This design was run with modified .lib files in place of the original ASAP7 PDK's. Gate delays, capacitances and power were changed (see the excerpt below), so these are not the results of the original ASAP7. The PDK's .lef, .gds and wire RC files are unchanged.

## src/rtl/step_pulse_scheduler.sv

```systemverilog
//------------------------------------------------------------------------------
// Module  : step_pulse_scheduler
// Brief   : Accumulator-based step pulse generator with per-second bookkeeping.
// Revision: 1.0
//------------------------------------------------------------------------------
`default_nettype none

module step_pulse_scheduler #(
    parameter int CLK_HZ = 100000000
) (
    input  logic        clk,
    input  logic        rst_n,
    input  logic        start,
    input  logic [1:0]  mode,
    output logic        si,
    output logic        sec_tick,
    output logic [13:0] sec_count,
    output logic [7:0]  rate,
    output logic [1:0]  state
);

    localparam int C_CYC_W = (CLK_HZ > 1) ? $clog2(CLK_HZ) : 1;
    localparam int C_ACC_W = $clog2(CLK_HZ) + 1;
    localparam logic [C_CYC_W-1:0] C_CYC_LAST = C_CYC_W'(CLK_HZ - 1);
    localparam logic [C_ACC_W-1:0] C_ACC_HZ   = C_ACC_W'(CLK_HZ);
    localparam logic [13:0]        C_SEC_MAX  = 14'd9999;
    localparam logic [3:0]         C_HIDX_END = 4'd9;
    localparam logic [1:0]         C_HYBRID   = 2'd3;

    typedef enum logic [1:0] {
        IDLE  = 2'd0,
        RUN   = 2'd1,
        PAUSE = 2'd2,
        DONE  = 2'd3
    } state_t;

    state_t               r_state;
    logic [1:0]           r_mode;
    logic [C_CYC_W-1:0]   r_cyc;
    logic [C_ACC_W-1:0]   r_acc;
    logic [3:0]           r_hidx;

    logic [C_ACC_W-1:0]   w_sum;
    logic [3:0]           w_hidx_nx;
    logic                 w_mode_chg;

    function automatic logic [7:0] hybrid_rate(input logic [3:0] idx);
        case (idx)
            4'd0:    hybrid_rate = 8'd20;
            4'd1:    hybrid_rate = 8'd33;
            4'd2:    hybrid_rate = 8'd66;
            4'd3:    hybrid_rate = 8'd27;
            4'd4:    hybrid_rate = 8'd70;
            4'd5:    hybrid_rate = 8'd30;
            4'd6:    hybrid_rate = 8'd19;
            4'd7:    hybrid_rate = 8'd30;
            4'd8:    hybrid_rate = 8'd33;
            default: hybrid_rate = 8'd0;
        endcase
    endfunction

    always_comb begin
        rate = 8'd0;
        if (r_state == RUN || r_state == PAUSE) begin
            case (r_mode)
                2'd0:    rate = 8'd32;
                2'd1:    rate = 8'd64;
                2'd2:    rate = 8'd128;
                default: rate = hybrid_rate(r_hidx);
            endcase
        end
    end

    assign w_sum      = r_acc + C_ACC_W'(rate);
    assign w_hidx_nx  = (r_hidx >= C_HIDX_END) ? C_HIDX_END : r_hidx + 4'd1;
    assign w_mode_chg = (r_state != IDLE) && (mode != r_mode);
    assign sec_tick   = (r_state == RUN || r_state == DONE) && (r_cyc == C_CYC_LAST);
    assign state      = r_state;

    always_ff @(posedge clk or negedge rst_n) begin
        if (!rst_n) begin
            r_state   <= IDLE;
            r_mode    <= 2'd0;
            r_cyc     <= '0;
            r_acc     <= '0;
            r_hidx    <= 4'd0;
            si        <= 1'b0;
            sec_count <= 14'd0;
        end else begin
            r_mode <= mode;
            si     <= 1'b0;
            case (r_state)
                IDLE: begin
                    if (start) begin
                        r_state <= RUN;
                        r_cyc   <= '0;
                        r_acc   <= '0;
                        r_hidx  <= 4'd0;
                    end
                end
                default: begin
                    if (r_state == RUN && start) begin
                        r_cyc <= r_cyc + 1'b1;
                        if (w_sum >= C_ACC_HZ) begin
                            r_acc <= w_sum - C_ACC_HZ;
                            si    <= 1'b1;
                        end else begin
                            r_acc <= w_sum;
                        end
                    end else if (r_state == DONE) begin
                        r_cyc <= r_cyc + 1'b1;
                    end
                    // The second wrap overrides the accumulator update above,
                    // but the pulse for this edge was already taken from it.
                    if (sec_tick) begin
                        r_cyc <= '0;
                        r_acc <= '0;
                        if (sec_count != C_SEC_MAX)
                            sec_count <= sec_count + 1'b1;
                        if (r_mode == C_HYBRID)
                            r_hidx <= w_hidx_nx;
                    end
                    if (r_state == RUN && sec_tick && r_mode == C_HYBRID && w_hidx_nx == C_HIDX_END)
                        r_state <= DONE;
                    else if (r_state == RUN && !start)
                        r_state <= PAUSE;
                    else if (r_state == PAUSE && start)
                        r_state <= RUN;
                    if (w_mode_chg) begin
                        r_cyc  <= '0;
                        r_acc  <= '0;
                        r_hidx <= 4'd0;
                        si     <= 1'b0;
                        r_state <= (r_state == DONE || start) ? RUN : PAUSE;
                    end
                end
            endcase
        end
    end

endmodule

`default_nettype wire
```

## config.mk

```make
export PLATFORM = asap7
export DESIGN_NAME = step_pulse_scheduler
export DESIGN_NICKNAME = d
export VERILOG_FILES = /design/src/rtl/step_pulse_scheduler.sv
export SDC_FILE = /design/constraint.sdc
export NUM_CORES = 1
export LEC_CHECK = 0
export ABC_AREA = 1
export BUFFER_PORTS_ARGS = -buffer_cell BUFx2_ASAP7_75t_R
export CORE_ASPECT_RATIO = 2
export CORE_MARGIN = 0.75
export CORE_UTILIZATION = 52
export CORNER = WC
export CTS_CLUSTER_SIZE = 24
export DETAILED_ROUTE_END_ITERATION = 7
export PLACE_DENSITY = 0.68
export REMOVE_ABC_BUFFERS = 1
export SLEW_MARGIN = 20
export SYNTH_ARGS = -nofsm -noshare
export SYNTH_HDL_FRONTEND = slang
export SYNTH_SLANG_ARGS = --single-unit
export WC_NLDM_LIB_FILES = /design/modified/asap7sc7p5t_AO_RVT_SS_nldm_211120.lib /design/modified/asap7sc7p5t_INVBUF_RVT_SS_nldm_220122.lib /design/modified/asap7sc7p5t_OA_RVT_SS_nldm_211120.lib /design/modified/asap7sc7p5t_SIMPLE_RVT_SS_nldm_211120.lib /design/modified/asap7sc7p5t_SEQ_RVT_SS_nldm_220123.lib
```

## constraint.sdc

```tcl
# times in ps, capacitances in fF
create_clock -name clk -period 1760 [get_ports clk]
set_clock_uncertainty 15 [all_clocks]
set_input_delay 440 -clock clk [delete_from_list [all_inputs] [get_ports clk]]
set_output_delay 440 -clock clk [all_outputs]
set_load 3 [all_outputs]
```

## asap7_excerpts/config.mk

```make
# From asap7/config.mk (excerpt)
# The design's config.mk overrides what is set with ?=.
export DONT_USE_CELLS          = *x1p*_ASAP7* *xp*_ASAP7*
export DONT_USE_CELLS          += SDF* ICG*
export IO_PLACER_H             ?= M4
export IO_PLACER_V             ?= M5
export PLACE_DENSITY ?= 0.60
export MIN_ROUTING_LAYER       ?= M2
export MIN_CLK_ROUTING_LAYER   ?= M4
export MAX_ROUTING_LAYER       ?= M7
```

## asap7_excerpts/tech.lef

```lef
# From asap7/lef/asap7_tech_1x_201209.lef (excerpt)
LAYER M2
  TYPE ROUTING ;
  DIRECTION HORIZONTAL ;
  WIDTH 0.018 ;
  PITCH 0.045 0.036 ;
END M2
LAYER M3
  TYPE ROUTING ;
  DIRECTION VERTICAL ;
  PITCH 0.036 ;
  WIDTH 0.018 ;
END M3
LAYER M4
  TYPE ROUTING ;
  DIRECTION HORIZONTAL ;
  PITCH 0.048 ;
  WIDTH 0.024 ;
END M4
LAYER M5
  TYPE ROUTING ;
  DIRECTION VERTICAL ;
  PITCH 0.048 ;
  WIDTH 0.024 ;
END M5
LAYER M6
  TYPE ROUTING ;
  DIRECTION HORIZONTAL ;
  PITCH 0.064 ;
  WIDTH 0.032 ;
END M6
LAYER M7
  TYPE ROUTING ;
  DIRECTION VERTICAL ;
  PITCH 0.064 ;
  WIDTH 0.032 ;
  TYPE ROUTING ;
  DIRECTION VERTICAL ;
END M7
# From asap7/lef/asap7sc7p5t_28_R_1x_220121a.lef (excerpt)
SITE asap7sc7p5t
  CLASS CORE ;
  SIZE 0.054 BY 0.270 ;
END asap7sc7p5t
```

## asap7_excerpts/setRC.tcl

```tcl
# From asap7/setRC.tcl (excerpt)
# Resistance in kohm and capacitance in fF, per um of wire. Final timing uses extracted values instead.
set_layer_rc -layer M2 -resistance 4.62311E-02 -capacitance 1.84542E-01
set_layer_rc -layer M3 -resistance 3.63251E-02 -capacitance 1.53955E-01
set_layer_rc -layer M4 -resistance 2.03083E-02 -capacitance 1.89434E-01
set_layer_rc -layer M5 -resistance 1.93005E-02 -capacitance 1.71593E-01
set_layer_rc -layer M6 -resistance 1.18619E-02 -capacitance 1.76146E-01
set_layer_rc -layer M7 -resistance 1.25311E-02 -capacitance 1.47030E-01
set_wire_rc -signal -resistance 3.23151E-02 -capacitance 1.73323E-01
set_wire_rc -clock -resistance 5.13971E-02 -capacitance 1.44549E-01
```

## asap7_excerpts/modified/cells.lib

```liberty
/* modified .lib: these are not the original PDK's values */
/* Excerpt of the modified library that the flow read. It holds, for a selection of cell families,
   the type with the most instances after synthesis (run 1). It also covers part of the worst setup
   path after synthesis (run 1). Delay tables are given for some arcs of that path, cut to the rows
   and columns near its slews and loads. Where several tables fit an arc's edges, the slowest sets
   its delay; tables that set no delay on this path are left out. Further tables are examples, with
   their first few index points only. Units and nominal conditions, the same in each file, are given
   once. Other cells, attributes and tables are omitted. */
/* /design/modified/asap7sc7p5t_AO_RVT_SS_nldm_211120.lib (modified) */
library (asap7sc7p5t_AO_RVT_SS_nldm_211120) {
  delay_model : table_lookup;
  capacitive_load_unit (1,ff);
  leakage_power_unit : "1pW";
  time_unit : "1ps";
  voltage_unit : "1V";
  input_threshold_pct_fall : 50;
  input_threshold_pct_rise : 50;
  nom_voltage : 0.63;
  output_threshold_pct_fall : 50;
  output_threshold_pct_rise : 50;
  slew_lower_threshold_pct_fall : 10;
  slew_lower_threshold_pct_rise : 10;
  slew_upper_threshold_pct_fall : 90;
  slew_upper_threshold_pct_rise : 90;
  lu_table_template (delay_template_7x7_x1) {
    variable_1 : input_net_transition;
    variable_2 : total_output_net_capacitance;
  }
  cell (AOI21x1_ASAP7_75t_R) {
    area : 0.11664;
    leakage_power () {
      value : 1175.7;
    }
    pin (Y) {
      direction : output;
      function : "(!A1 * !B) + (!A2 * !B)";
      timing () {
        related_pin : "A2";
        timing_sense : negative_unate;
        timing_type : combinational;
        cell_fall (delay_template_7x7_x1) {
          index_1 ("20, 40");
          index_2 ("0.36, 0.72, 1.44");
          values ( \
            "20.8303, 23.8255, 29.213", \
            "26.6658, 30.196, 36.5164" \
          );
        }
      }
    }
    pin (A1) {
      direction : input;
      capacitance : 1.00886;
    }
    pin (A2) {
      direction : input;
      capacitance : 0.867645;
    }
    pin (B) {
      direction : input;
      capacitance : 1.04502;
    }
  }
}
/* /design/modified/asap7sc7p5t_INVBUF_RVT_SS_nldm_220122.lib (modified) */
library (asap7sc7p5t_INVBUF_RVT_SS_nldm_211120) {
  lu_table_template (delay_template_7x7_x1) {
    variable_1 : input_net_transition;
    variable_2 : total_output_net_capacitance;
  }
  power_lut_template (power_template_7x7_x1) {
    variable_1 : input_transition_time;
    variable_2 : total_output_net_capacitance;
  }
  cell (BUFx2_ASAP7_75t_R) {
    area : 0.0729;
    leakage_power () {
      value : 1376.71;
    }
    pin (Y) {
      direction : output;
      function : "A";
      timing () {
        related_pin : "A";
        timing_sense : positive_unate;
        timing_type : combinational;
        cell_fall (delay_template_7x7_x1) {
          index_1 ("20, 40");
          index_2 ("1.44, 2.88, 5.76");
          values ( \
            "43.8347, 50.0173, 60.5246", \
            "53.1856, 59.3785, 69.844" \
          );
        }
      }
    }
    pin (A) {
      direction : input;
      capacitance : 0.379875;
    }
  }
  cell (INVx1_ASAP7_75t_R) {
    area : 0.04374;
    leakage_power () {
      value : 374.794;
    }
    pin (Y) {
      direction : output;
      function : "!A";
      timing () {
        related_pin : "A";
        timing_sense : negative_unate;
        timing_type : combinational;
        cell_fall (delay_template_7x7_x1) {
          index_1 ("40, 80, 160");
          index_2 ("0.72, 1.44, 2.88");
          values ( \
            "20.1184, 26.3575, 35.7551", \
            "27.1316, 36.1255, 49.3111", \
            "36.7149, 49.1342, 67.3035" \
          );
        }
      }
      internal_power () {
        related_pin : "A";
        rise_power (power_template_7x7_x1) {
          index_1 ("5, 10, 20");
          index_2 ("0.72, 1.44");
          values ( \
            "0.11793, 0.119751", \
            "0.114559, 0.117154", \
            "0.110696, 0.112491" \
          );
        }
      }
    }
    pin (A) {
      direction : input;
      capacitance : 0.474588;
    }
  }
}
/* /design/modified/asap7sc7p5t_OA_RVT_SS_nldm_211120.lib (modified) */
library (asap7sc7p5t_OA_RVT_SS_nldm_211120) {
  lu_table_template (delay_template_7x7_x1) {
    variable_1 : input_net_transition;
    variable_2 : total_output_net_capacitance;
  }
  cell (OAI21x1_ASAP7_75t_R) {
    area : 0.11664;
    leakage_power () {
      value : 1011.88;
    }
    pin (Y) {
      direction : output;
      function : "(!A1 * !A2) + (!B)";
      timing () {
        related_pin : "A1";
        timing_sense : negative_unate;
        timing_type : combinational;
        cell_rise (delay_template_7x7_x1) {
          index_1 ("5, 10, 20");
          index_2 ("0.72, 1.44, 2.88");
          values ( \
            "24.3305, 31.8592, 46.6853", \
            "26.6019, 34.0948, 49.0276", \
            "31.4729, 38.9847, 53.9448" \
          );
        }
      }
    }
    pin (A1) {
      direction : input;
      capacitance : 0.956263;
    }
    pin (A2) {
      direction : input;
      capacitance : 0.813161;
    }
    pin (B) {
      direction : input;
      capacitance : 1.08583;
    }
  }
}
/* /design/modified/asap7sc7p5t_SIMPLE_RVT_SS_nldm_211120.lib (modified) */
library (asap7sc7p5t_SIMPLE_RVT_SS_nldm_211120) {
  lu_table_template (delay_template_7x7_x1) {
    variable_1 : input_net_transition;
    variable_2 : total_output_net_capacitance;
  }
  power_lut_template (power_template_7x7_x1) {
    variable_1 : input_transition_time;
    variable_2 : total_output_net_capacitance;
  }
  cell (AND3x1_ASAP7_75t_R) {
    area : 0.08748;
    leakage_power () {
      value : 934.836;
    }
    pin (Y) {
      direction : output;
      function : "(A * B * C)";
      timing () {
        related_pin : "A";
        timing_sense : positive_unate;
        timing_type : combinational;
        cell_rise (delay_template_7x7_x1) {
          index_1 ("5, 10, 20");
          index_2 ("0.72, 1.44");
          values ( \
            "50.4863, 59.6705", \
            "52.392, 61.522", \
            "56.7603, 65.9172" \
          );
        }
      }
    }
    pin (A) {
      direction : input;
      capacitance : 0.537695;
    }
    pin (B) {
      direction : input;
      capacitance : 0.50091;
    }
    pin (C) {
      direction : input;
      capacitance : 0.500136;
    }
  }
  cell (FAx1_ASAP7_75t_R) {
    area : 0.20412;
    leakage_power () {
      value : 2184.29;
    }
    pin (CON) {
      direction : output;
      function : "(!A * !B) + (!A * !CI) + (!B * !CI)";
      timing () {
        related_pin : "CI";
        timing_sense : negative_unate;
        timing_type : combinational;
        when : "(!A * B)";
        cell_rise (delay_template_7x7_x1) {
          index_1 ("5, 10, 20");
          index_2 ("0.72, 1.44");
          values ( \
            "32.9829, 44.0971", \
            "34.5858, 45.8155", \
            "37.7752, 49.0132" \
          );
        }
      }
    }
    pin (SN) {
      direction : output;
      function : "(A * B * !CI) + (A * !B * CI) + (!A * B * CI) + (!A * !B * !CI)";
    }
    pin (A) {
      direction : input;
      capacitance : 1.26106;
    }
    pin (B) {
      direction : input;
      capacitance : 1.37983;
    }
    pin (CI) {
      direction : input;
      capacitance : 1.04707;
    }
  }
  cell (NAND2x1_ASAP7_75t_R) {
    area : 0.08748;
    leakage_power () {
      value : 418.159;
    }
    pin (Y) {
      direction : output;
      function : "(!A) + (!B)";
      timing () {
        related_pin : "A";
        timing_sense : negative_unate;
        timing_type : combinational;
        cell_rise (delay_template_7x7_x1) {
          index_1 ("40, 80");
          index_2 ("0.72, 1.44, 2.88");
          values ( \
            "46.7918, 56.2992, 72.8631", \
            "63.1782, 76.1544, 97.4393" \
          );
        }
      }
    }
    pin (A) {
      direction : input;
      capacitance : 0.850907;
    }
    pin (B) {
      direction : input;
      capacitance : 0.850488;
    }
  }
  cell (NOR2x1_ASAP7_75t_R) {
    area : 0.08748;
    leakage_power () {
      value : 1054.97;
    }
    pin (Y) {
      direction : output;
      function : "(!A * !B)";
      internal_power () {
        related_pin : "B";
        rise_power (power_template_7x7_x1) {
          index_1 ("5, 10, 20");
          index_2 ("0.72, 1.44, 2.88");
          values ( \
            "0.155785, 0.158052, 0.159297", \
            "0.151608, 0.154328, 0.156603", \
            "0.148238, 0.150451, 0.153847" \
          );
        }
      }
    }
    pin (A) {
      direction : input;
      capacitance : 0.73336;
    }
    pin (B) {
      direction : input;
      capacitance : 0.74541;
    }
  }
  cell (NOR3x1_ASAP7_75t_R) {
    area : 0.16038;
    pin (Y) {
      direction : output;
      function : "(!A * !B * !C)";
      timing () {
        related_pin : "C";
        timing_sense : negative_unate;
        timing_type : combinational;
        cell_rise (delay_template_7x7_x1) {
          index_1 ("10, 20, 40");
          index_2 ("0.72, 1.44, 2.88, 5.76");
          values ( \
            "21.9917, 27.341, 37.9215, 58.9619", \
            "24.9435, 30.3217, 40.892, 61.9666", \
            "29.0432, 34.9165, 45.7618, 66.8667" \
          );
        }
      }
    }
    pin (A) {
      direction : input;
      capacitance : 0.964587;
    }
    pin (B) {
      direction : input;
      capacitance : 0.935025;
    }
    pin (C) {
      direction : input;
      capacitance : 0.899831;
    }
  }
  cell (OR3x1_ASAP7_75t_R) {
    area : 0.08748;
    leakage_power () {
      value : 612.887;
    }
    pin (Y) {
      direction : output;
      function : "(A) + (B) + (C)";
    }
    pin (A) {
      direction : input;
      capacitance : 0.400901;
    }
    pin (B) {
      direction : input;
      capacitance : 0.372959;
    }
    pin (C) {
      direction : input;
      capacitance : 0.37334;
    }
  }
  cell (OR4x1_ASAP7_75t_R) {
    area : 0.10206;
    pin (Y) {
      direction : output;
      function : "(A) + (B) + (C) + (D)";
      timing () {
        related_pin : "B";
        timing_sense : positive_unate;
        timing_type : combinational;
        cell_fall (delay_template_7x7_x1) {
          index_1 ("20, 40");
          index_2 ("0.72, 1.44");
          values ( \
            "57.371, 63.8217", \
            "61.4512, 67.8896" \
          );
        }
      }
    }
    pin (A) {
      direction : input;
      capacitance : 0.404411;
    }
    pin (B) {
      direction : input;
      capacitance : 0.372212;
    }
    pin (C) {
      direction : input;
      capacitance : 0.369273;
    }
    pin (D) {
      direction : input;
      capacitance : 0.383211;
    }
  }
  cell (TIEHIx1_ASAP7_75t_R) {
    area : 0.04374;
    leakage_power () {
      value : 0.496549;
    }
    pin (H) {
      direction : output;
      function : "1";
    }
  }
  cell (XOR2x2_ASAP7_75t_R) {
    area : 0.16038;
    leakage_power () {
      value : 1579.93;
    }
    pin (Y) {
      direction : output;
      function : "(A * !B) + (!A * B)";
      timing () {
        related_pin : "A";
        timing_sense : positive_unate;
        timing_type : combinational;
        when : "!B";
        cell_rise (delay_template_7x7_x1) {
          index_1 ("5, 10");
          index_2 ("1.44, 2.88");
          values ( \
            "39.5239, 46.8292", \
            "41.2666, 48.5564" \
          );
        }
      }
    }
    pin (A) {
      direction : input;
      capacitance : 0.872673;
    }
    pin (B) {
      direction : input;
      capacitance : 0.928191;
    }
  }
}
/* /design/modified/asap7sc7p5t_SEQ_RVT_SS_nldm_220123.lib (modified) */
library (asap7sc7p5t_SEQ_RVT_SS_nldm_220123) {
  lu_table_template (delay_template_7x7) {
    variable_1 : input_net_transition;
    variable_2 : total_output_net_capacitance;
  }
  power_lut_template (passive_power_template_7x1) {
    variable_1 : input_transition_time;
  }
  cell (DFFASRHQNx1_ASAP7_75t_R) {
    area : 0.37908;
    leakage_power () {
      value : 3123.42;
    }
    pin (QN) {
      direction : output;
      function : "IQN";
      timing () {
        related_pin : "CLK";
        timing_sense : non_unate;
        timing_type : rising_edge;
        cell_rise (delay_template_7x7) {
          index_1 ("5, 10, 20");
          index_2 ("0.72, 1.44");
          values ( \
            "110.854, 122.807", \
            "113.562, 125.536", \
            "119.028, 131.013" \
          );
        }
      }
    }
    pin (CLK) {
      direction : input;
      capacitance : 0.364545;
      internal_power () {
        when : "(!D * !RESETN * !SETN * !QN)";
        rise_power (passive_power_template_7x1) {
          index_1 ("5, 10");
          values ( \
            "0.159201, 0.158022" \
          );
        }
      }
    }
    pin (D) {
      direction : input;
      capacitance : 0.443361;
    }
    pin (RESETN) {
      direction : input;
      capacitance : 0.591381;
    }
    pin (SETN) {
      direction : input;
      capacitance : 0.862184;
    }
    ff (IQN,IQNN) {
      clear : "!SETN";
      clocked_on : "CLK";
      next_state : "!D";
      preset : "!RESETN";
    }
  }
}
```

Results with the modified .lib:
# After elaboration in Yosys (flattened, before gate mapping)
# Memory sizes are Yosys's and may differ from the RTL's.
# Cells that the tools add are included.
[totals]
latch_bits = 0
rom_bits = 112
mem_bits_rw = 0
n_memories = 1
output_inout_bits = 26
inputBits = 5
register_bits = 78
[classes]
n_reduce_logical = 25
order_cmp = 2
div_mod_pow = 0
add_sub_neg = 5
n_eq_ne = 11
n_mul = 0
mux = 31
shifts = 0
bitwise = 1
[memory_table]
columns = ["name", "depth", "width", "read_ports", "rd_clocked_by_memory_dff", "wr", "line_no", "source"]
rows = [
  ["(name not given)", 16, 7, 1, 0, 0, "48", "case (idx)"],
]
[op_table]
columns = ["operator", "count"]
rows = [
  ["$mux 28", 6],
  ["$mux 27", 6],
  ["$add 28x8->28", 1],
  ["$ge 28x27->1 const B", 1],
  ["$sub 28x27->28 const B", 1],
  ["$add 27x1->27 const B", 1],
  ["$eq 27x27->1 const B", 1],
  ["$mux 4", 6],
  ["$pmux 8 s3", 1],
  ["$add 14x1->14 const B", 1],
  ["$mux 2", 7],
  ["$ne 14x14->1 const B", 1],
  ["$reduce_bool 5->1", 2],
  ["$eq 2x2->1 const B", 4],
  ["$logic_and 1x1->1", 8],
  ["$mux 8", 1],
  ["$reduce_and 2->1", 3],
  ["$reduce_and 3->1", 2],
  ["$reduce_bool 3->1", 2],
  ["$add 4x1->4 const B", 1],
  ["$eq 2x1->1 const B", 2],
  ["$eq 4x4->1 const B", 1],
  ["$ge 4x4->1 const B", 1],
  ["$logic_not 2->1", 2],
  ["other kinds (8)", 13],
]

# Depth between registers and ports, before layout
# Gate-level depths: netlist (run 1).
[logic_depth]
word_depth = 10
ltp_mapped = 31
ltp_nobuf = 29

# Worst setup path before layout (run 1)
# No wires, ideal clock.
[synth_timing]
path_kind = "reg-to-reg"
startpoint = "register r_hidx[0]"
endpoint = "register r_acc[12]"
period_less_slack_ps = 1185.7
path_slack_ps = 574.3
path_buffers = 3
path_stages_with_launch = 30
arrival_ps = 1114.6
setup_ps = 56.2
cell_sequence = "DFFASRHQNx1 BUFx4f INVx3 NOR2x1 INVx2 NOR2x1 NOR2x1 OR4x1 BUFx2 FAx1 INVx1 NOR3x1 NOR2x1 OR2x2 NOR2x2 NOR2x2 NOR3x1 NOR2x1 NOR2x1 NOR3x1 INVx1 NOR2x1 NAND2x1 NOR2x1 NOR3x1 BUFx6f NOR2x1 NOR2x1 AOI21x1 INVx1"
[synth_via]
elab_chain_len = 10
[synth_rtl]
columns = ["element", "line_no", "source"]
rows = [
  ["start: declaration", "41", "logic [3:0] r_hidx;"],
  ["start signal: assignment", "121", "r_hidx <= w_hidx_nx;"],
  ["$mem_v2 16x7 *", "--", ""],
  ["$pmux 8 s3 *", "65", "case (r_mode)"],
  ["$mux 8 *", "64", "if (r_state == RUN || r_state == PAUSE) begin"],
  ["$add 28x8->28 *", "74", "assign w_sum = r_acc + C_ACC_W'(rate);"],
  ["$sub 28x27->28 / $ge 28x27->1 (equally long branches)", "105, 104", ""],
  ["$mux 28 *", "104", "if (w_sum >= C_ACC_HZ) begin"],
  ["$mux 28 *", "102", "if (r_state == RUN && start) begin"],
  ["$mux 28 *", "115", "if (sec_tick) begin"],
  ["$mux 28 *", "129", "if (w_mode_chg) begin"],
  ["$mux 28 *", "92", "case (r_state)"],
  ["end signal: assignment", "105", "r_acc <= w_sum - C_ACC_HZ;"],
  ["end signal: assignment", "108", "r_acc <= w_sum;"],
  ["end: declaration", "40", "logic [C_ACC_W-1:0] r_acc;"],
]
# Every way passes the cells marked *; elsewhere a longest branch is shown, timed or not. The select of a mux whose other input is x is not followed.
# A chain may end at the register's enable or synchronous reset.

# Final worst setup path (run 1)
# Same ends and word-level chain as after synthesis.

# Cells and area after synthesis (run 1), for the excerpt's cell types
[synth_cell_usage]
columns = ["lib_cell", "count", "area_um2"]
rows = [
  ["NOR2x1", 224, 19.596],
  ["INVx1", 203, 8.879],
  ["DFFASRHQNx1", 78, 29.568],
  ["NOR3x1", 64, 10.264],
  ["OR3x1", 32, 2.799],
  ["XOR2x2", 30, 4.811],
  ["OAI21x1", 30, 3.499],
  ["AND3x1", 22, 1.925],
  ["NAND2x1", 15, 1.312],
  ["AOI21x1", 13, 1.516],
  ["OR4x1", 13, 1.327],
  ["BUFx2", 13, 0.948],
  ["FAx1", 1, 0.204],
  ["TIEHIx1", 1, 0.044],
  ["other types (29)", 168, 20.295],
  ["total", 907, 106.988],
]

# Slew, load and delay along the worst setup path after synthesis (run 1)
# No wires, ideal clock.
[synth_path_start]
path_kind = "reg-to-reg"
launch_clock_arrival_ps = 0.0
[synth_arcs]
columns = ["lib_cell", "arc", "edge_in_out", "input_transition_ps", "fanout", "load_cap_fF", "cell_delay_ps", "t_out_ps"]
rows = [
  ["DFFASRHQNx1", "CLK->QN", "rise->rise", 0.0, 1, 0.71, 108.0, 108.0],
  ["BUFx4f", "A->Y", "rise->rise", 43.8, 8, 7.40, 59.0, 167.0],
  ["INVx3", "A->Y", "rise->fall", 43.4, 5, 3.64, 24.6, 191.5],
  ["NOR2x1", "A->Y", "fall->rise", 25.3, 2, 1.95, 31.6, 223.2],
  ["INVx2", "A->Y", "rise->fall", 42.0, 2, 1.23, 18.5, 241.7],
  ["NOR2x1", "B->Y", "fall->rise", 18.5, 2, 1.46, 23.8, 265.5],
  ["NOR2x1", "B->Y", "rise->fall", 34.1, 2, 1.31, 26.2, 291.8],
  ["OR4x1", "B->Y", "fall->fall", 32.7, 1, 0.38, 56.9, 348.7],
  ["BUFx2", "A->Y", "fall->fall", 20.2, 1, 1.05, 42.3, 390.9],
  ["FAx1", "CI->CON", "fall->rise", 17.4, 1, 0.47, 33.1, 424.1],
  ["INVx1", "A->Y", "rise->fall", 74.4, 2, 1.39, 34.1, 458.2],
  ["NOR3x1", "C->Y", "fall->rise", 35.9, 2, 1.11, 31.3, 489.6],
  ["[... 6 more ...]", "--", "--", "--", "--", "--", "--", "--"],
  ["NOR2x1", "A->Y", "fall->rise", 38.1, 3, 3.05, 43.6, 732.3],
  ["NOR3x1", "A->Y", "rise->fall", 59.9, 3, 2.18, 42.8, 775.1],
  ["INVx1", "A->Y", "fall->rise", 47.8, 2, 1.65, 33.8, 808.9],
  ["NOR2x1", "B->Y", "rise->fall", 40.6, 2, 1.67, 31.1, 840.0],
  ["NAND2x1", "A->Y", "fall->rise", 48.6, 2, 1.18, 56.9, 896.9],
  ["NOR2x1", "B->Y", "rise->fall", 61.9, 1, 0.90, 29.8, 926.7],
  ["NOR3x1", "C->Y", "fall->rise", 29.5, 3, 2.33, 39.1, 965.9],
  ["BUFx6f", "A->Y", "rise->rise", 53.7, 10, 9.31, 58.3, 1024.2],
  ["NOR2x1", "B->Y", "rise->fall", 38.8, 1, 0.74, 23.3, 1047.5],
  ["NOR2x1", "B->Y", "fall->rise", 21.5, 1, 0.87, 20.3, 1067.8],
  ["AOI21x1", "A2->Y", "rise->fall", 26.4, 1, 0.47, 23.7, 1091.5],
  ["INVx1", "A->Y", "fall->rise", 61.6, 1, 0.44, 23.1, 1114.6],
]
[synth_path_end]
arrival_ps = 1114.6
required_ps = 1688.8
path_slack_ps = 574.3

Results with the modified .lib:
==> results.ini, run 1 <==
[cts]
cts_resized = 0
root_buffer = BUFx4
cts_tree = done
cts_made_buffers = 9
clockBufferDepth = 2
path_clk_slew_ps = 46
clock-sinks = 78
htreeDepth = 3
worstSkewPairLatency_ps = 129
cts_hold_buf = 0
postCtsSetupRepairBufs = 0

[finish]
regArea_sq_um = 29.57
antenna_cells = 0
nets = 1015
fin_area_sq_um = 117.3
mostFrequentLayoutCells = 224 x NOR2x1, 203 x INVx1, 78 x DFFASRHQNx1, 78 x TIEHIx1, 64 x NOR3x1
syn_to_final_growth_pct = 9.594
final_common_cell = NOR2x1
fillers = 1242
multi_input_area_sq_um = 64.24
drive_above_1_share_pct = 20.02

[worst_setup_path]
slowest_delay_ps = 223
cp_top_family = simple AND/OR/NAND/NOR gates
crit_required_ps = 1838
critPathArrivalTime_ps = 1393
critPathLaunchType = flip-flop
cp-end-kind = flip-flop
crit_start = r_hidx[0]$_DFFE_PN0P_
path_common_cell = NOR2x1
critical_path_class = reg -> reg
cp_max_fo = 13
timing.critical_path.buf_inv = 6
worst_r2r_startpoint = r_hidx[0]$_DFFE_PN0P_
cpMaxStageDelayCell = DFFASRHQNx1

[pwr]
intPower_uw = 43.05
leakagePower_uw = 0.8047
clkPwrFrac_pct = 29.0
vdd_drop_max_mv = 0.3509
pwr-share-seq_pct = 26.5
p_sw_uw = 39.45
swShare_pct = 47.35
cellPowerDensity_nw_per_um2 = 710.4
power_frac_comb_pct = 44.5

[die]
die_h_um = 21.78
row_count = 74
core_sq_um = 201.8
io_pins = 31
die_area_sq_um = 253.6
initial_core_util_pct = 53.03
fp.dieW_um = 11.64

[placement]
dp_hpwl_um = 1729
numPortBuffers = 30
post_dp_cell_area_sq_um = 115.2
gp_congestion = 0.6076

[routing]
num_vias = 6974
drtPass1Iterations = 3
avgRoutedWirePerCell_um = 1.781
m3_length_um = 1357
wl_m2_um = 598
drt_iter0_drc = 83
drc = 0
dr_wl_m4_um = 73
antenna_left = 0
via_per_inst = 6.002
drt-total-wl_um = 2069

[timing]
worstMarginPinSlew_ps = 218.1
finalCriticalPeriod_ps = 1315
final_max_slew_viol_count = 0
fin_setup_tns_ps = 0
max_freq_ghz = 0.7604
fin_crit_sh_pct = 74.72
hold_violations = 0
grt_setup_unrepaired = no
slew_headroom_pct = 31.85
setup_viol = 0
hold-worst-slack_ps = 132.8

[synthesis]
avgSynthCellArea_sq_um = 0.1180
yosysTopAreaCellShare_pct = 27.64
synth_top_area_cell = DFFASRHQNx1
yosys_warnings = 1
synth_comb_area_leader = simple AND/OR/NAND/NOR gates
yosys.area_share.xor_xnor_pct = 5.574
synth_area_sq_um = 107.0
async_flop_share_pct = 100.0
netlist_instances = 907
synth_compound_area_share_pct = 9.744
synthTopCellsByArea = DFFASRHQNx1 28%, NOR2x1 18%, NOR3x1 9.6%
ys.flop_type = DFFASRHQNx1
ys_seq_elements = 78
synth-adder-area-share_pct = 0.3134
synth-simple-area-share_pct = 44.41
yosysSeqAreaShare_pct = 27.64
synth_cell_type_count = 43

[run]
max_cap_violations = 0

[hold_path]
hold_start = r_acc[27]$_DFFE_PN0P_
min-delay-path-class = reg -> reg

[global_route]
gr-total-overflow = 0
grt_pass1_wl_um = 3335
grt.total_usage_pct = 10.48
grt_pass1_vias = 6936
grt_max_degree = 71

[run_status]
status = finished clean

[synth_stat cells (2+ instances only)]
master / n
OR3x1: 32
AND5x1: 4
OA22x2: 3
OR5x1: 5
AOI21x1: 13
AO221x1: 2
AND2x2: 14
NOR3x1: 64
OAI21x1: 30
OR2x2: 3
BUFx6f: 2
NOR2x2: 32
DFFASRHQNx1: 78
OA21x2: 23
NOR3x2: 7
BUFx4f: 3
XOR2x2: 30
NOR2x1: 224
BUFx2: 13
XNOR2x2: 5
BUFx12f: 2
AND3x1: 22
INVx1: 203
AO21x1: 12
NAND2x1: 15
INVx4: 3
AND4x1: 6
NAND2x2: 2
OA211x2: 2
BUFx3: 3
OR4x1: 13
AOI22x1: 6
INVx2: 16
INVx3: 6
[through the flow]
stage | utilization (%) | power (uW) | std cells | worst slack [ps]
floorplan | - | 51.92 | 961 | 502.4
global placement | 57.12 | 59.88 | 1144 | 410.7
detailed placement | 57.12 | 60.03 | 1144 | 391.1
CTS | 58.00 | 84.49 | 1160 | 385.3
global route | 58.12 | 87.95 | 1162 | 381.6
finish | 58.12 | 83.30 | 1162 | 444.8
[state kept, by name, indices dropped and copies added, names as in the netlist]
signal / cells
r_acc: 28
r_cyc: 27
sec_count: 14
r_hidx: 4
r_mode: 2
state: 2
si: 1
[layout make-up]
type / instances / share of cell area [%]
inverters: 230 / 9.177
clock buffers: 10 / 0.8829
clock inverters: 6 / 0.6342
tie cells: 78 / 2.910
flip-flops and latches: 78 / 25.22
multi-input cells: 575 / 54.79
repair buffers: 37 / 2.711
well taps: 148 / 3.681
[cell families (layout without fill, tap and decap cells)]
| group | count (synthesis) | count (layout) |
|---|---|---|
| AOI/OAI and AO/OA | 92 | 92 |
| xor gates and xnor gates | 37 | 37 |
| adders and majority gates | 2 | 2 |
| buffers and inverters | 253 | 283 |
| DFF | 78 | 78 |
| other | 1 | 78 |
| and+or+nand+nor | 444 | 444 |
[per-layer routing]
layer  vias up  global-route usage (%)  share of wire [%]
M1        2884                       -                  -
M2        3905                   17.07                 29
M3         152                   27.99                 66
M4          33                   1.770                3.5
M5           0                   2.507                1.9
M6           0                       0                  0
M7           -                       0                  0
[power by group through the flow]
stage | sequential (uW) | clock (uW) | combinational (uW)
floorplan | 22.4 | 0 | 29.6
global placement | 22.7 | 0 | 37.2
detailed placement | 22.7 | 0 | 37.3
CTS | 22.1 | 25.0 | 37.4
global route | 22.3 | 26.4 | 39.3
finish | 22.1 | 24.2 | 37.0
[worst paths after layout]
kind / cells after the start / slack (ps) / end
worst min-delay path: 1 / 133 / r_acc[27]$_DFFE_PN0P_
worst min register to register: 1 / 133 / r_acc[27]$_DFFE_PN0P_
min in group asynchronous: 1 / 274 / r_cyc[4]$_DFFE_PN0P_
worst max register to register: 26 / 445 / r_acc[12]$_DFFE_PN0P_
worst max-delay path: 26 / 445 / r_acc[12]$_DFFE_PN0P_
max in group asynchronous: 2 / 1287 / r_acc[22]$_DFFE_PN0P_
Power figures use the tool's default switching activity.
==> run 2, diff against run 1 <==
--- a/config.mk
+++ b/config.mk
@@ -13,7 +13,7 @@
 export CORNER = WC
 export CTS_CLUSTER_SIZE = 24
 export DETAILED_ROUTE_END_ITERATION = 7
-export PLACE_DENSITY = 0.68
+export PLACE_DENSITY = 0.71
 export REMOVE_ABC_BUFFERS = 1
 export SLEW_MARGIN = 20
 export SYNTH_ARGS = -nofsm -noshare
==> constraint.sdc (replaced) <==
# times in ps, capacitances in fF
create_clock -name clk -period 1190 [get_ports clk]
set_clock_uncertainty 15 [all_clocks]
set_input_delay 297.5 -clock clk [delete_from_list [all_inputs] [get_ports clk]]
set_output_delay 297.5 -clock clk [all_outputs]
set_load 3 [all_outputs]
Results with the modified .lib:
==> results.ini, run 2 (same netlist as run 1, synthesis figures left out) <==
[routing]
drc = 0  ; unchanged
antenna_left = 0  ; unchanged
drt-total-wl_um = 2259  ; +9.2%
drtPass1Iterations = 4  ; +1
m3_length_um = 1434  ; +5.7%
wl_m2_um = 609  ; +1.8%
dr_wl_m4_um = 92  ; +26%
drt_iter0_drc = 111  ; +34%
via_per_inst = 6.057  ; +0.92%
avgRoutedWirePerCell_um = 1.856  ; +4.2%
num_vias = 7371  ; +5.7%

[die]
die_h_um = 21.78  ; unchanged
initial_core_util_pct = 53.03  ; unchanged
io_pins = 31  ; unchanged
fp.dieW_um = 11.64  ; unchanged
core_sq_um = 201.8  ; unchanged
row_count = 74  ; unchanged
die_area_sq_um = 253.6  ; unchanged

[pwr]
leakagePower_uw = 1.011  ; +26%
cellPowerDensity_nw_per_um2 = 1078  ; +52%
vdd_drop_max_mv = 0.4868  ; +39%

[worst_setup_path]
critPathArrivalTime_ps = 1252  ; -141 ps
rr_endpoint = r_acc[17]$_DFFE_PN0P_
crit_start = state[1]$_DFFE_PN0P_
worst_r2r_startpoint = state[1]$_DFFE_PN0P_
endpoint = r_acc[17]$_DFFE_PN0P_
cp_max_fo = 7  ; -6
critical_path_class = reg -> reg
r2r_setup_slack_ps = 2  ; -443 ps
cp-end-kind = flip-flop
crit_required_ps = 1254  ; -584 ps
critPathLaunchType = flip-flop
reg2reg_depth = 22  ; -15%

[timing]
grt_setup_unrepaired = yes
worstMarginPinSlew_ps = 212.3  ; -5.810 ps
setup_ws_ps = 1.769  ; -443.1 ps
finalCriticalPeriod_ps = 1188  ; -126.9 ps
final_max_slew_viol_count = 0  ; unchanged
hold_violations = 0  ; unchanged
max_freq_ghz = 0.8416  ; +11%
setup_viol = 0  ; unchanged
fin_crit_sh_pct = 99.85  ; +25 points
fin_setup_tns_ps = 0  ; unchanged
slew_headroom_pct = 33.67  ; +1.8 points
hold-worst-slack_ps = 122.2  ; -10.57 ps

[cts]
root_buffer = BUFx4
path_clk_slew_ps = 51  ; +4 ps
worstSkewPairLatency_ps = 131  ; +2 ps
cts_tree = done
cts_made_buffers = 9  ; unchanged
clock-sinks = 78  ; unchanged
htreeDepth = 3  ; unchanged
clockBufferDepth = 2  ; unchanged

[global_route]
gr-total-overflow = 0  ; unchanged
grt_pass1_vias = 7406  ; +6.8%
grt.total_usage_pct = 11.22  ; +0.74 points
grt_pass1_wl_um = 3537  ; +6.1%
grt_max_degree = 79  ; +11%

[hold_path]
min-delay-path-class = reg -> reg

[run]
max_cap_violations = 0  ; unchanged

[placement]
numPortBuffers = 30  ; unchanged
post_dp_cell_area_sq_um = 120.3  ; +4.4%
dp_worst_setup_slack_ps = -15.69  ; -406.8 ps
dp_hpwl_um = 1841  ; +6.5%
gp_congestion = 0.6069  ; -0.12%

[finish]
mostFrequentLayoutCells = 218 x NOR2x1, 201 x INVx1, 78 x DFFASRHQNx1, 78 x TIEHIx1, 63 x NOR3x1
reg_top3 = r_acc: 28 flops, r_cyc: 27 flops, sec_count: 14 flops
fin_area_sq_um = 126.1  ; +7.5%
largest_reg_flops = 28  ; unchanged
postLayoutCoreUtil_pct = 62.49  ; +4.4 points
final_common_cell = NOR2x1
antenna_cells = 0  ; unchanged
nets = 1070  ; +5.4%
drive_above_1_share_pct = 24.98  ; +5.0 points
largest_register = r_acc
syn_to_final_growth_pct = 17.85

[run_status]
status = finished clean

[run 2: cell types whose count changed in the layout (fill, tap and decap cells not counted), sizes merged]
| cell | previous run | this run |
|---|---|---|
| BUF | 47 | 102 |
| NOR2 | 256 | 257 |
| CKINVDC | 1 | 0 |
[run 2: how the worst min path moves through the flow]
stage	start	endpoint	slack, ps	depth (start not counted)
floorplan	r_acc[27]$_DFFE_PN0P_	r_acc[27]$_DFFE_PN0P_	116	1
detailed placement	r_acc[27]$_DFFE_PN0P_	r_acc[27]$_DFFE_PN0P_	125	1
global placement	r_acc[27]$_DFFE_PN0P_	r_acc[27]$_DFFE_PN0P_	124	1
CTS	r_acc[27]$_DFFE_PN0P_	r_acc[27]$_DFFE_PN0P_	124	1
global route	r_acc[27]$_DFFE_PN0P_	r_acc[27]$_DFFE_PN0P_	130	1
finish	r_acc[27]$_DFFE_PN0P_	r_acc[27]$_DFFE_PN0P_	122	1
[run 2: layout make-up]
class	count	area, sq um
Tie cell	78	3.412
Timing Repair Buffer	91	11.58
Clock buffer	11	1.152
Fill cell	1190	75.67
Clock inverter	5	0.3937
Inverter	230	10.80
Multi-Input combinational cell	576	64.87
Sequential cell	78	29.57
Tap cell	148	4.316
[run 2: repair_timing]
item	4_1_cts	5_1_grt
pin swaps	16	23
setup buffers	10	9
endpoints found under the setup margin	19	20
hold buffers	0	0
resized for setup	7	5
gates cloned	1	0
[run 2: worst max-delay path, stage by stage, from the launching register on]
cell and delay (ps):
DFFASRHQNx1 144, BUFx6f 61, XNOR2x2 88, NOR3x2 52
XOR2x1 65, INVx4 42, NOR3x2 42, NAND2x2 50
NOR2x2 33, NOR2x2 48, BUFx6f 53, NOR3x1 21
XOR2x2 74, NOR2x2 30, INVx3 19, NOR2x2 24
NAND2x2 50, AND2x4 69, BUFx12f 46, NOR3x1 24
NOR2x1 25, NOR2x1 25, OAI21x1 29
[run 2: per-stage QoR]
step                power (uW)  std cells
floorplan                76.44        961
global placement         95.00       1179
detailed placement       95.17       1179
CTS                      134.0       1206
global route             142.2       1217
finish                   136.0       1217
[run 2: power by group]
part	total, uW	internal [uW]	switching (uW)
combinational	70.3	29.9	39.6
sequential	29.4	27.9	1.40
clock	36.2	16.0	20.2
total	136	73.7	61.2
[run 2: routing by layer]
metal	vias up	part of all wire [%]	GRT usage [%]
M1	2993	-	-
M2	4066	27	17.29
M3	247	63	29.10
M4	65	4.1	1.770
M5	0	5.4	5.015
M6	0	0	0
M7	-	0	0
==> run 3, diff against run 2 <==
--- a/config.mk
+++ b/config.mk
@@ -5,9 +5,7 @@
 export SDC_FILE = /design/constraint.sdc
 export NUM_CORES = 1
 export LEC_CHECK = 0
-export ABC_AREA = 1
 export BUFFER_PORTS_ARGS = -buffer_cell BUFx2_ASAP7_75t_R
-export CORE_ASPECT_RATIO = 2
 export CORE_MARGIN = 0.75
 export CORE_UTILIZATION = 52
 export CORNER = WC
Results with the modified .lib:
==> results.ini, run 3 <==
[cts]
worstSkewPairLatency_ps = 127  ; -4 ps
cts_tree = done
cts_made_buffers = 9  ; unchanged
clockBufferDepth = 2  ; unchanged
clock-sinks = 78  ; unchanged
root_buffer = BUFx4
cts_hold_buf = 0  ; unchanged
path_clk_slew_ps = 51  ; about the same
htreeDepth = 3  ; unchanged

[finish]
antenna_cells = 0  ; unchanged
reg_top3 = r_acc: 28 flops, r_cyc: 27 flops, sec_count: 14 flops
final_common_cell = BUFx6f
regArea_sq_um = 29.57  ; unchanged
fin_area_sq_um = 112.0  ; -11%
multi_input_area_sq_um = 53.39  ; -18%
syn_to_final_growth_pct = 24.33
fillers = 856  ; -28%
mostFrequentLayoutCells = 99 x BUFx6f, 78 x DFFASRHQNx1, 78 x TIEHIx1
drive_above_1_share_pct = 38.80  ; +14 points
largest_reg_flops = 28  ; unchanged
final_cells = 944  ; -22%
postLayoutCoreUtil_pct = 65.85  ; +3.4 points
nets = 849  ; -21%
largest_register = r_acc

[synthesis]
avgSynthCellArea_sq_um = 0.1338  ; +13%
synth_cell_type_count = 45  ; +4.7%
yosys_warnings = 1  ; unchanged
synth_area_sq_um = 90.08  ; -16%
ys.flop_type = DFFASRHQNx1
ys_seq_elements = 78  ; unchanged
yosysSeqAreaShare_pct = 32.83  ; +5.2 points
synth.most_common_cell = DFFASRHQNx1
yosysTopAreaCellShare_pct = 32.83  ; +5.2 points
synthTopCellsByCount = 78 x DFFASRHQNx1, 68 x INVx1, 55 x OR3x1, 41 x BUFx2, 41 x NAND2x1
netlist_instances = 673  ; -26%
synth_top_area_cell = DFFASRHQNx1
synthTopCellsByArea = DFFASRHQNx1 33%, XNOR2x2 6.1%, OR3x1 5.3%
async_flop_share_pct = 100.0  ; unchanged

[placement]
place_inst = 913  ; -23%
numPortBuffers = 30  ; unchanged
dp_hpwl_um = 1444  ; -22%
gp_congestion = 0.6032  ; -0.61%
dp_worst_setup_slack_ps = -202.9  ; -187.2 ps
post_dp_cell_area_sq_um = 107.0  ; -11%

[global_route]
gr-total-overflow = 0  ; unchanged
grt_max_degree = 79  ; unchanged
grt.total_usage_pct = 11.50  ; +0.29 points
grt_pass1_vias = 6596  ; -11%
grt_pass1_wl_um = 3156  ; -11%

[routing]
num_vias = 6973  ; -5.4%
antenna_left = 0  ; unchanged
m3_length_um = 1033  ; -28%
drc = 0  ; unchanged
drt-total-wl_um = 1956  ; -13%
drtPass1Iterations = 4  ; unchanged
wl_m2_um = 692  ; +14%
drt_iter0_drc = 132  ; +19%
dr_wl_m4_um = 203  ; +120%
via_per_inst = 7.387  ; +22%
avgRoutedWirePerCell_um = 2.072  ; +12%

[pwr]
cellPowerDensity_nw_per_um2 = 850.7  ; -21%
vdd_drop_max_mv = 0.4697  ; -3.5%
p_total_uw = 95.27  ; -30%
leakagePower_uw = 1.014  ; +0.26%

[run]
max_cap_violations = 0  ; unchanged

[worst_setup_path]
critical_path_class = reg -> reg
crit_required_ps = 1257  ; +4 ps
crit_start = r_hidx[3]$_DFFE_PN0P_
timing.critical_path.buf_inv = 4  ; -1
slowest_delay_ps = 169  ; +24 ps
cpMaxStageDelayCell = DFFASRHQNx1
critPathLaunchType = flip-flop
cp-end-kind = flip-flop
path_cells = BUFx6f > OR4x1 > AO31x2 > OR2x2 > FAx1 > INVx1 > OA31x2 > AO221x1 > AOI211x1 > BUFx6f > OA211x2 > XNOR2x2 > AO22x2 > AO31x2 > AO21x2 > BUFx6f > AO221x1 > OAI22x1
worst_r2r_startpoint = r_hidx[3]$_DFFE_PN0P_
critPathArrivalTime_ps = 1452  ; +200 ps
cp_top_family = compound AO/OA/AOI/OAI gates
cp_max_fo = 7  ; unchanged
path_common_cell = BUFx6f

[hold_path]
hold_start = r_acc[22]$_DFFE_PN0P_
min-delay-path-class = reg -> reg

[die]
fp.dieW_um = 14.66  ; +26%
die_area_sq_um = 214.9  ; -15%
initial_core_util_pct = 52.97  ; -0.062 points
row_count = 48  ; -35%
die_h_um = 14.66  ; -33%
core_sq_um = 170.1  ; -16%
io_pins = 31  ; unchanged

[timing]
final_max_slew_viol_count = 0  ; unchanged
grt_setup_unrepaired = yes
worstMarginPinSlew_ps = 176.8  ; -35.46 ps
finalCriticalPeriod_ps = 1385  ; +196.5 ps
hold_violations = 0  ; unchanged
slew_headroom_pct = 44.75  ; +11 points
max_freq_ghz = 0.7222  ; -14%
setup_viol = 21  ; +21
fin_crit_sh_pct = 116.4  ; +17 points
setup_ws_ps = -194.7  ; -196.5 ps

[run_status]
violations = setup timing
status = complete, but fails checks

-- run 3: logic make-up (layout without fill, tap and decap cells) --
family | after synthesis | count (layout) | share of synthesized area [%]
buffers and inverters | 119 | 217 | 8.109
and+or+nand+nor | 275 | 275 | 28.55
other | 1 | 78 | 0.04856
DFF | 78 | 78 | 32.83
xor gates and xnor gates | 50 | 50 | 8.919
AOI/OAI and AO/OA | 147 | 147 | 21.03
adders and majority gates | 3 | 3 | 0.5180
-- run 3: final cells by class --
cell class / instances / area share, %
Clock buffer: 9 / 0.8202
Clock inverter: 7 / 1.159
Multi-Input combinational cell: 475 / 47.68
Tie cell: 78 / 3.046
Tap cell: 96 / 2.500
Timing Repair Buffer: 133 / 15.74
Sequential cell: 78 / 26.40
Inverter: 68 / 2.656
-- run 3: power breakdown --
group          total, uW  switching (uW)  leakage (uW)  internal, uW
Combinational       31.6            15.7         0.886          15.0
Clock               36.9            21.6        0.0165          15.2
Sequential          26.9           0.775         0.111          26.0
-- run 3: repair_timing --
action	4_1_cts	5_1_grt
cloned	1	0
pin swaps	34	21
gates resized for setup	5	2
setup buffers	8	4
endpoints found under the setup margin	21	21
hold endpoints to repair	0	0
-- run 3: worst reg2reg max path: stages, from the launching register on --
cell and delay [ps]:
DFFASRHQNx1 169, BUFx6f 60, OR4x1 57, AO31x2 58
OR2x2 40, FAx1 34, INVx1 41, OA31x2 82
AO221x1 95, AOI211x1 62, BUFx6f 61, OA211x2 74
XNOR2x2 81, AO22x2 80, AO31x2 72, AO21x2 86
BUFx6f 57, AO221x1 78, OAI22x1 40
-- run 3: routing by layer --
layer	vias to the layer above	part of all wire [%]	GRT usage, %
M1	2627	-	-
M2	3902	35	25.67
M3	396	53	24.75
M4	48	10	3.570
M5	0	1.4	1.814
M6	0	0	0
M7	-	0	0
-- run 3: final timing paths --
kind / end / slack (ps) / cells past startpoint
setup / recovery: r_acc[16]$_DFFE_PN0P_ / -195 / 18
hold / removal: r_acc[22]$_DFFE_PN0P_ / 142 / 1
setup reg to reg: r_acc[16]$_DFFE_PN0P_ / -195 / 18
hold reg to reg: r_acc[22]$_DFFE_PN0P_ / 142 / 1
max in group asynchronous: sec_count[11]$_DFFE_PN0P_ / 880 / 3
min in group asynchronous: r_acc[8]$_DFFE_PN0P_ / 164 / 2
-- run 3: per-stage QoR --
stage	TNS [ps]	hold slack [ps]
2_1_floorplan	-9432	124.0
3_3_place_gp	-2988	137.7
3_5_place_dp	-3453	136.8
4_1_cts	-3543	137.8
5_1_grt	-4412	136.5
6_report	-3650	141.6
